--- src/rtl/uart_rx_frame.sv ---
// UART receiver: oversampled start/data/parity/stop frame decoder.
// Majority-votes three mid-bit samples and strobes data or an error flag.
module uart_rx_frame #(
    parameter int DATA_WIDTH = 8,
    parameter int PRESCALE   = 8
) (
    input  logic                  CLK,
    input  logic                  RST,
    input  logic                  RX_IN,
    input  logic                  PAR_EN,
    input  logic                  PAR_TYP,
    output logic [DATA_WIDTH-1:0] P_DATA,
    output logic                  Data_Valid,
    output logic                  Par_Err,
    output logic                  Stp_Err
);

    typedef enum logic [2:0] {
        IDLE,
        START,
        DATA,
        PARITY,
        STOP
    } state_t;

    localparam int EW = (PRESCALE > 2) ? $clog2(PRESCALE) : 1;
    localparam int BW = $clog2(DATA_WIDTH + 3);

    localparam logic [EW-1:0] SMP0 = EW'(PRESCALE / 2 - 1);
    localparam logic [EW-1:0] SMP1 = EW'(PRESCALE / 2);
    localparam logic [EW-1:0] SMP2 = EW'(PRESCALE / 2 + 1);
    localparam logic [EW-1:0] LAST = EW'(PRESCALE - 1);
    localparam logic [BW-1:0] DLST = BW'(DATA_WIDTH);

    state_t                  state_q;
    logic [EW-1:0]           edge_cnt_q;
    logic [EW-1:0]           edge_cnt_d;
    logic [BW-1:0]           bit_cnt_q;
    logic [BW-1:0]           bit_cnt_d;
    logic                    smp0_q;
    logic                    smp1_q;
    logic [DATA_WIDTH-1:0]   shift_q;
    logic                    par_en_q;
    logic                    par_typ_q;
    logic                    par_bad_q;
    logic                    stop_bad_q;
    logic                    done_q;

    logic                    wrap;
    logic                    decide;
    logic                    bit_val;

    // Bit timing and majority vote of the three mid-bit samples
    always_comb begin
        wrap       = (edge_cnt_q == LAST);
        decide     = (edge_cnt_q == SMP2);
        bit_val    = (smp0_q & smp1_q) | (smp0_q & RX_IN) | (smp1_q & RX_IN);
        edge_cnt_d = wrap ? '0 : edge_cnt_q + 1'b1;
        bit_cnt_d  = wrap ? bit_cnt_q + 1'b1 : bit_cnt_q;
    end

    // Frame FSM: counters, sampling, shift register and error capture
    always_ff @(posedge CLK or negedge RST) begin
        if (!RST) begin
            state_q    <= IDLE;
            edge_cnt_q <= '0;
            bit_cnt_q  <= '0;
            smp0_q     <= 1'b1;
            smp1_q     <= 1'b1;
            shift_q    <= '0;
            par_en_q   <= 1'b0;
            par_typ_q  <= 1'b0;
            par_bad_q  <= 1'b0;
            stop_bad_q <= 1'b0;
            done_q     <= 1'b0;
        end else begin
            done_q <= 1'b0;
            if (edge_cnt_q == SMP0) smp0_q <= RX_IN;
            if (edge_cnt_q == SMP1) smp1_q <= RX_IN;
            if (state_q != IDLE) begin
                edge_cnt_q <= edge_cnt_d;
                bit_cnt_q  <= bit_cnt_d;
            end
            unique case (state_q)
                IDLE: begin
                    if (!RX_IN) begin
                        state_q    <= START;
                        edge_cnt_q <= EW'(1);
                        bit_cnt_q  <= '0;
                        par_en_q   <= PAR_EN;
                        par_typ_q  <= PAR_TYP;
                        par_bad_q  <= 1'b0;
                    end
                end
                START: begin
                    if (decide && bit_val) begin
                        state_q    <= IDLE;
                        edge_cnt_q <= '0;
                        bit_cnt_q  <= '0;
                    end else if (wrap) begin
                        state_q <= DATA;
                    end
                end
                DATA: begin
                    if (decide) shift_q <= {bit_val, shift_q[DATA_WIDTH-1:1]};
                    if (wrap && bit_cnt_q == DLST)
                        state_q <= par_en_q ? PARITY : STOP;
                end
                PARITY: begin
                    if (decide)
                        par_bad_q <= ((^shift_q) ^ par_typ_q) != bit_val;
                    if (wrap) state_q <= STOP;
                end
                STOP: begin
                    if (decide) begin
                        state_q    <= IDLE;
                        edge_cnt_q <= '0;
                        bit_cnt_q  <= '0;
                        done_q     <= 1'b1;
                        stop_bad_q <= ~bit_val;
                    end
                end
                default: begin
                    state_q    <= IDLE;
                    edge_cnt_q <= '0;
                    bit_cnt_q  <= '0;
                end
            endcase
        end
    end

    // Registered strobes one cycle after the stop decision; stop error wins
    always_ff @(posedge CLK or negedge RST) begin
        if (!RST) begin
            P_DATA     <= '0;
            Data_Valid <= 1'b0;
            Par_Err    <= 1'b0;
            Stp_Err    <= 1'b0;
        end else begin
            Data_Valid <= 1'b0;
            Par_Err    <= 1'b0;
            Stp_Err    <= 1'b0;
            if (done_q) begin
                if (stop_bad_q) begin
                    Stp_Err <= 1'b1;
                end else if (par_bad_q) begin
                    Par_Err <= 1'b1;
                end else begin
                    Data_Valid <= 1'b1;
                    P_DATA     <= shift_q;
                end
            end
        end
    end

endmodule

--- config.mk ---
export PLATFORM = asap7
export DESIGN_NAME = uart_rx_frame
export DESIGN_NICKNAME = d
export VERILOG_FILES = /design/src/rtl/uart_rx_frame.sv
export SDC_FILE = /design/constraint.sdc
export NUM_CORES = 1
export LEC_CHECK = 0
export ABC_AREA = 1
export BUFFER_PORTS_ARGS = -buffer_cell BUFx2_ASAP7_75t_R
export CORE_MARGIN = 0.75
export CORE_UTILIZATION = 47
export CORNER = WC
export DETAILED_ROUTE_END_ITERATION = 7
export PLACE_DENSITY = 0.74
export SETUP_SLACK_MARGIN = 5.0
export SYNTH_ARGS = -nofsm -noshare
export SYNTH_HDL_FRONTEND = slang
export SYNTH_SLANG_ARGS = --single-unit
--- constraint.sdc ---
# times in ps, capacitances in fF
create_clock -name CLK -period 809 [get_ports CLK]
set_clock_uncertainty 10 [all_clocks]
set_input_delay 161.8 -clock CLK [delete_from_list [all_inputs] [get_ports CLK]]
set_output_delay 161.8 -clock CLK [all_outputs]
set_load 1 [all_outputs]
==> results of run 1 <==
worst max-delay path, stage by stage (launching register included):
cell	delay, ps
DFFASRHQNx1	133
INVx3	30
AND3x4	52
INVx3	16
OR3x1	110
NOR2x1	28
AO21x1	33
kinds of logic after synthesis:
family,count (synthesis),synth area share (%)
compound gates,46,16.5
fa+ha+maj,1,0.444
xor+xnor,12,6.51
simple gates,65,21.5
other cells,1,0.148
flops,36,46.1
buf+inv,46,8.72
layout make-up:
class | instances | area, um2 | area share (%)
Inverter | 42 | 2.01 | 5.88
Clock buffer | 7 | 0.773 | 2.26
Tie cell | 36 | 1.57 | 4.60
Multi-Input combinational cell | 124 | 13.3 | 38.9
Timing Repair Buffer | 15 | 1.09 | 3.20
Tap cell | 58 | 1.69 | 4.94
Clock inverter | 1 | 0.102 | 0.298
Sequential cell | 36 | 13.6 | 39.9
power groups by stage:
stage,clock network (W),logic (W),registers (W)
floorplan,0,0.0000791,0.0000529
global placement,0,0.0000860,0.0000540
detailed placement,0,0.0000868,0.0000542
CTS,0.0000284,0.0000871,0.0000532
global route,0.0000299,0.0000916,0.0000542
finish,0.0000281,0.0000866,0.0000532
worst max path at each step:
stage | start | end | slack, ps | cells after the start
after global routing | edge_cnt_q[2] | shift_q[2] | 338 | 6
after CTS | edge_cnt_q[2] | shift_q[2] | 361 | 6
after detailed placement | RX_IN | state_q[0] | 332 | 8
after global placement | RX_IN | state_q[1] | 336 | 8
after floorplan | RX_IN | state_q[0] | 391 | 7
final | edge_cnt_q[2] | shift_q[2] | 361 | 6
state kept, by name, summed over array words and instances (netlist names):
register and cells:
par_bad_q 1, Par_Err 1, edge_cnt_q 3, par_en_q 1, bit_cnt_q 4, done_q 1, Stp_Err 1, Data_Valid 1
stop_bad_q 1, smp0_q 1, shift_q 8, state_q 3, smp1_q 1, P_DATA 8, par_typ_q 1
metal layers:
metal	wire, um	GRT usage (%)	vias to the layer above
M5	8	1.74	0
M4	28	2.27	10
M7	0	0	-
M1	-	-	713
M2	154	13.5	978
M6	0	0	0
M3	221	13.8	65
stage by stage:
stage          power, W  util [%]  area, um2
2_1_floorplan  0.000132         -       31.1
3_5_place_dp   0.000141      54.0       33.3
4_1_cts        0.000169      55.4       34.2
6_report       0.000168      55.4       34.2
5_1_grt        0.000176      55.4       34.2
3_3_place_gp   0.000140      54.0       33.3
cell usage in the layout (no fill, tap or decap), drive strengths merged, types with 2 or more instances in the layout:
master,instances
AND3,8
OAI22,4
AND2,3
NOR2,28
TIEHI,36
NAND2,19
AO21,23
BUF,22
XOR2,10
INV,43
OA21,5
AOI21,7
DFFASRHQN,36
OR3,4
XNOR2,2
OAI21,5
==> qor.txt, run 1 <==
Num rows - 29
RSZ-0062 raised after global routing - no
Part of the power in registers - 31.7%
Critical Path End Type - flop
Post-Place Cells - 311
Synth cell types - 32
Hold WS - 75.1 ps
Comb pwr share - 51.6%
Max-cap viol count - 0
IO Count - 16
Hold Crit Class - reg -> reg
Die height - 9.43 um
Worst Reg2Reg Path Length in Cells - 6
Critical Path Fanout Max - 16
GPL Wtd Cong - 0.531
Dpl hpwl - 315 um
Vias - 1,766
Final hold vios - 0
NetSw - 0.0000727 W
Filler cells - 324
Clock Path Buffers - 2
Area leader, netlist - DFFASRHQNx1
Worst Min Path Start - done_q
Leakage power - 333 nW
Startpoint types - flop
Endpoints failing setup - 0
Worst reg2reg path startpoint - edge_cnt_q[2]
Worst-Margin Slew - 243 ps
Largest net degree at the start of global routing - 37
Fraction of layout cells with a size suffix above 1 - 24.9%
Via/cell ratio - 5.54
Minimum clock period - 448 ps
First-pass GRT wire length - 735 um
Hold path cells - 1
Outcome - finished clean
Core area - 61.7 um2
Layout area overhead - 15.6%
Post-CTS Setup Inserts - 0
CP Data Arrival Time - 486 ps
Fmax - 2230 MHz
Critical Path RT - 847 ps
Mapped cell area - 29.6 um2
CTS tree - built
Post-Layout Cell Count - 319
Initial core utilization - 47.9%
R2r setup slk - 361 ps
#FFs+latches synth - 36
Total wire length - 412 um
Vias in the first global route - 1,712
Cell count after synthesis - 207
Router iterations before antenna repair - 3
Most frequent cell after synthesis - DFFASRHQNx1
Most used flip-flop cell after synthesis - DFFASRHQNx1
H-tree depth - 2
Root Driver - BUFx2
DIE AREA - 89.0 um2
Synth warn - 1
Dpl ws - 332 ps
PostCTS Resize Cnt - 0
Fin nets - 265
Post-Synthesis Mean Instance Area - 0.143 um2
Pwr dens - 4910 nW/um2
Period Utilization, post-route - 55.4%
Hold EP - Stp_Err
Total grt overflow - 0
Async set or reset register ratio after synthesis - 100%
Top cells by count, synth - 36 x DFFASRHQNx1, 34 x INVx1, 24 x NOR2x1
Switching share of power - 43.3%
CP Class - reg -> reg
Clock Sinks - 36
Worst skew pair latency - 79 ps
Iteration-0 DRC count of the detailed router - 39
Internal - 0.0000949 W
I/O Buffers - 15
Clk slew on worst S/H paths - 58 ps
Clock group share of total power - 16.7%
Reg2reg end - shift_q[2]
Post-synth top area share - 46.1%
Cts-stage hold buffer count - 0
TritonCTS Buffers - 5
Global-route usage over all layers - 6.45%
Ranking of synthesized cells by area - DFFASRHQNx1 46%, NOR2x1 7.1%, AO21x1 6.2%
Final ANT Viol Nets - 0
Pins Over Slew Limit - 0
Seq/Total Area, Yosys - 46.1%
Setup TNS Final - 0 ps
Residual DRC - 0
Final WS setup - 361 ps
Max IR drop VDD - 1.40 mV
Slew HR - 24.2%
Diode count - 0
Die X - 9.43 um
Routed len/inst - 1.29 um
No activity file was read; power rests on OpenSTA's default activity.
==> run 2, diff against run 1 <==
==> constraint.sdc (replaced) <==
# times in ps, capacitances in fF
create_clock -name CLK -period 470 [get_ports CLK]
set_clock_uncertainty 10 [all_clocks]
set_input_delay 94 -clock CLK [delete_from_list [all_inputs] [get_ports CLK]]
set_output_delay 94 -clock CLK [all_outputs]
set_load 1 [all_outputs]
==> run 2 against run 1 <==
Against the previous run: first-iteration DRC count fell by 59%; critical path type unchanged; core utilization rose by 0.12 points; final area rose by 0.21%; register-to-register slack got worse by 320 ps; sequential share of layout area fell by 0.085 points; final cell count rose by 0.94%; critical endpoint is now state_q[1].
==> qor.txt, run 2 (synthesis gave the netlist of run 1 again) <==
Leakage power - 334 nW (+0.43%)
Period Utilization, post-route - 90.2% (+35 points)
Placed Area - 33.6 um2 (+0.70%)
Residual DRC - 0 (unchanged)
Via/cell ratio - 5.42 (-2.1%)
Final hold vios - 0 (unchanged)
Startpoint types - flop
Critical path, cell by cell - INVx3 -> AND3x4 -> INVx3 -> OAI21x1 -> NAND2x1 -> NAND2x2 -> AOI21x1 -> NOR2x2
Fin nets - 268 (+1.1%)
Layout area overhead - 15.9%
I/O Buffers - 15 (unchanged)
Dpl hpwl - 313 um (-0.63%)
Worst-Margin Slew - 203 ps (-39.3 ps)
Num rows - 29 (unchanged)
Total grt overflow - 0 (unchanged)
Router iterations before antenna repair - 2 (-1)
CP max-delay cell - DFFASRHQNx1
H-tree depth - 2 (unchanged)
Global-route usage over all layers - 6.43% (-0.017 points)
Most frequent cell on the critical path - INVx3
Filler cells - 329 (+1.5%)
Slew HR - 36.5% (+12 points)
Minimum clock period - 424 ps (-23.8 ps)
Total wire length - 406 um (-1.5%)
Largest net degree at the start of global routing - 31 (-16%)
Grt M2 use - 13.7% (+0.22 points)
Diode count - 0 (unchanged)
First-pass GRT wire length - 730 um (-0.68%)
CP Class - reg -> reg
Critical Path RT - 508 ps (-340 ps)
Worst skew pair latency - 77 ps (-3 ps)
Die X - 9.43 um (unchanged)
Critical Path Fanout Max - 5 (-11)
GPL Wtd Cong - 0.533 (+0.32%)
GR Util M3 - 13.5% (-0.32 points)
Clk slew on worst S/H paths - 51 ps (-7 ps)
Hold Crit Class - in -> async
Fraction of layout cells with a size suffix above 1 - 25.8% (+0.85 points)
Routed len/inst - 1.26 um (-2.4%)
CTS tree - built
Cts-stage hold buffer count - 0 (unchanged)
Max IR drop VDD - 2.24 mV (+60%)
M4 Resource Use GR - 2.22% (-0.046 points)
Clock Sinks - 36 (unchanged)
IO Count - 16 (unchanged)
Vias - 1,746 (-1.1%)
Iteration-0 DRC count of the detailed router - 16 (-59%)
Post-layout util - 55.5% (+0.12 points)
Largest stage delay, worst path - 129 ps (-4 ps)
Critical Path End Type - flop
Gr busiest metal - M2
RSZ-0062 raised after global routing - no
Max-cap viol count - 0 (unchanged)
Outcome - finished clean
Post-route cell area - 34.3 um2 (+0.21%)
Vias in the first global route - 1,703 (-0.53%)
Initial core utilization - 47.9% (unchanged)
Final ANT Viol Nets - 0 (unchanged)
Setup TNS Final - 0 ps (unchanged)
Die height - 9.43 um (unchanged)
TritonCTS Buffers - 5 (unchanged)
Pwr dens - 8190 nW/um2 (+67%)
Largest regs - P_DATA (8), shift_q (8), bit_cnt_q (4)
Core area - 61.7 um2 (unchanged)
Endpoints failing setup - 0 (unchanged)
Pins Over Slew Limit - 0 (unchanged)
Post-CTS Setup Inserts - 0 (unchanged)
PostCTS Resize Cnt - 0 (unchanged)
Fmax - 2360 MHz (+5.6%)
Hold WS - 35.8 ps (-39.3 ps)
CP Data Arrival Time - 462 ps (-24 ps)
DIE AREA - 89.0 um2 (unchanged)
Clock Path Buffers - 2 (unchanged)
Highest-count cells in the layout ignoring fill and taps - 36 x DFFASRHQNx1, 36 x TIEHIx1, 34 x INVx1
Root Driver - BUFx2
-- run 2: stage by stage --
step | std cells | setup slack (ps) | power (W)
3_3_place_gp | 314 | 58.0 | 0.000241
5_1_grt | 322 | 31.1 | 0.000294
2_1_floorplan | 242 | 76.0 | 0.000227
4_1_cts | 322 | 46.3 | 0.000282
6_report | 322 | 46.0 | 0.000281
3_5_place_dp | 314 | 56.3 | 0.000242
-- run 2: worst max-delay path, delay by kind of cell (launching register included) --
| kind | cells | cell delay [ps] |
|---|---|---|
| compound gates | 2 | 73 |
| flops | 1 | 129 |
| buf+inv | 2 | 46 |
| simple gates | 4 | 136 |
-- run 2: final timing paths --
kind                            cells after the start           from  slack (ps)          to
worst min register to register                      1         done_q          74     Stp_Err
worst max-delay path                                8  edge_cnt_q[2]          46  state_q[1]
max in group asynchronous                           2            RST         278  state_q[2]
min in group CLK                                    2          RX_IN          45      smp1_q
worst min-delay path                                1            RST          36   P_DATA[6]
worst max register to register                      8  edge_cnt_q[2]          46  state_q[1]
-- run 2: area by class of cell --
type                       count  area (um2)  area share, %
clock inverter                 1      0.0729          0.213
tie                           36        1.57           4.59
multi-input combinational    124        13.3           38.8
clock buffer                   7       0.642           1.87
inverter                      42        2.01           5.87
timing repair buffer          18        1.33           3.87
tap                           58        1.69           4.93
sequential                    36        13.6           39.8
-- run 2: layer usage --
layer	part of all wire [%]	up-vias	wire (um)
M7	0	-	0
M6	0	0	0
M5	2.2	0	9
M4	6.2	11	25
M3	52	42	212
M2	39	974	159
M1	-	719	-
-- run 2: report_power, final --
part | leakage (nW) | switching, W | internal [W]
Clock | 11.0 | 0.0000226 | 0.0000178
Sequential | 71.6 | 0.0000176 | 0.0000735
Combinational | 252 | 0.0000824 | 0.0000664
Total | 334 | 0.000123 | 0.000158
==> run 3, diff against run 2 <==
==> constraint.sdc (replaced) <==
# times in ps, capacitances in fF
create_clock -name CLK -period 440 [get_ports CLK]
set_clock_uncertainty 10 [all_clocks]
set_input_delay 88 -clock CLK [delete_from_list [all_inputs] [get_ports CLK]]
set_output_delay 88 -clock CLK [all_outputs]
set_load 1 [all_outputs]
==> run 3 against run 2 <==
Against the previous run: sequential share of layout area shrank 0.29 points; worst hold slack worse by 5.4 ps; register-to-register slack got worse by 14 ps; final cell count up 0.62%; first-iteration DRC count up 100%; largest power group unchanged.
==> qor.txt, run 3 (synthesis gave the netlist of run 1 again) <==
Period Utilization, post-route - 92.8% (+2.5 points)
Total wire length - 408 um (+0.49%)
Switching share of power - 43.1% (-0.54 points)
DIE AREA - 89.0 um2 (unchanged)
Comb pwr share - 53.2% (about the same)
M2 Routed Length - 151 um (-5.0%)
Clk slew on worst S/H paths - 50 ps (-2 ps)
Clock Path Buffers - 2 (unchanged)
Worst-Margin Slew - 207 ps (+3.39 ps)
IO Count - 16 (unchanged)
Fraction of layout cells with a size suffix above 1 - 26.3% (+0.56 points)
Largest net degree at the start of global routing - 32 (+3.2%)
Pins Over Slew Limit - 0 (unchanged)
Clock group share of total power - 14.7% (+0.3 points)
Critical Path Fanout Max - 5 (unchanged)
Critical Path End Type - flop
Global-route usage over all layers - 6.48% (+0.041 points)
Total grt overflow - 0 (unchanged)
CP Class - reg -> reg
Dpl hpwl - 321 um (+2.6%)
Router iterations before antenna repair - 3 (+1)
Post-Place Cells - 317 (+0.96%)
Die X - 9.43 um (unchanged)
Slew HR - 35.4% (-1.1 points)
Internal - 0.000172 W (+9.2%)
Hold WS - 30.3 ps (-5.45 ps)
Critical Path RT - 480 ps (-28 ps)
GPL Wtd Cong - 0.531 (-0.23%)
Overall Power - 0.000304 W (+8.2%)
Routed len/inst - 1.26 um (-0.13%)
Vias - 1,771 (+1.4%)
NetSw - 0.000131 W (+6.8%)
Post-layout util - 55.9% (+0.40 points)
Vias in the first global route - 1,727 (+1.4%)
Residual DRC - 0 (unchanged)
Part of the power in registers - 32.0% (-0.5 points)
Area occupied by multi-input gates - 13.3 um2 (unchanged)
TritonCTS Buffers - 5 (unchanged)
First-pass GRT wire length - 734 um (+0.55%)
Minimum clock period - 408 ps (-15.9 ps)
Pwr dens - 8790 nW/um2 (+7.4%)
Layout area overhead - 16.7%
Final hold vios - 0 (unchanged)
Final ANT Viol Nets - 0 (unchanged)
Initial core utilization - 47.9% (unchanged)
I/O Buffers - 15 (unchanged)
CP Data Arrival Time - 448 ps (-14 ps)
Setup TNS Final - 0 ps (unchanged)
Fin nets - 271 (+1.1%)
Endpoints failing setup - 0 (unchanged)
DR WL M3 - 216 um (+1.9%)
Post-CTS Setup Inserts - 0 (unchanged)
Iteration-0 DRC count of the detailed router - 32 (+16)
Max IR drop VDD - 2.34 mV (+4.7%)
Diode count - 0 (unchanged)
Hold Crit Class - in -> async
Max-cap viol count - 0 (unchanged)
M4 wire length - 30 um (+20%)
Via/cell ratio - 5.47 (+0.81%)
Highest-count cells in the layout ignoring fill and taps - 36 x DFFASRHQNx1, 36 x TIEHIx1, 34 x INVx1
CTS tree - built
Fmax - 2450 MHz (+3.9%)
Leakage power - 339 nW (+1.4%)
RSZ-0062 raised after global routing - no
H-tree depth - 2 (unchanged)
PostCTS Resize Cnt - 0 (unchanged)
Die height - 9.43 um (unchanged)
Post-Layout Cell Count - 324 (+0.62%)
Clock Sinks - 36 (unchanged)
Outcome - finished clean
Filler cells - 341 (+3.6%)
Core area - 61.7 um2 (unchanged)
Worst skew pair latency - 76 ps (about the same)
Startpoint types - flop
Reg area - 13.6 um2 (unchanged)
Largest regs - P_DATA (8), shift_q (8), bit_cnt_q (4)
Cts-stage hold buffer count - 0 (unchanged)
Root Driver - BUFx2
Num rows - 29 (unchanged)
==> run 3: worst paths after layout <==
| check | from | end | slack [ps] | cells past startpoint |
|---|---|---|---|---|
| setup / recovery | edge_cnt_q[0] | state_q[0] | 32 | 8 |
| hold / removal | RST | P_DATA[6] | 30 | 1 |
| setup reg to reg | edge_cnt_q[0] | state_q[0] | 32 | 8 |
| hold reg to reg | done_q | Stp_Err | 77 | 1 |
| max in group asynchronous | RST | bit_cnt_q[1] | 257 | 2 |
| min in group CLK | RX_IN | smp0_q | 39 | 2 |
==> run 3: power groups by stage <==
stage	combinational, W	sequential [W]	clock (W)
floorplan	0.000145	0.0000971	0
global placement	0.000161	0.0000990	0
detailed placement	0.000162	0.0000992	0
CTS	0.000163	0.0000974	0.0000451
global route	0.000172	0.0000989	0.0000470
finish	0.000162	0.0000973	0.0000447
==> run 3: worst max-delay path: stages, from the launching register on <==
cell and delay (ps):
DFFASRHQNx1 119, INVx2 30, AND3x4 49, INVx3 16, OAI21x1 48, NAND2x1 35
NAND2x2 31, AOI21x1 24, NOR2x2 16
==> run 3: per-layer routing <==
layer	up-vias	GRT usage (%)	share of wire [%]
M1	724	-	-
M2	977	13.9	37
M3	58	13.5	53
M4	12	2.27	7.4
M5	0	1.89	2.2
M6	0	0	0
M7	-	0	0
==> run 3: per-stage QoR <==
stage / cell area (um2) / setup slack [ps]
finish: 34.5 / 31.9
global route: 34.5 / 15.7
CTS: 34.5 / 31.9
detailed placement: 33.8 / 35.4
global placement: 33.8 / 40.1
floorplan: 31.1 / 46.0
==> run 3: cell type report <==
type | count | area share (%)
Sequential cell | 36 | 39.5
Inverter | 42 | 5.83
Timing Repair Buffer | 21 | 4.56
Tie cell | 36 | 4.56
Clock buffer | 7 | 2.07
Tap cell | 58 | 4.90
Multi-Input combinational cell | 124 | 38.6
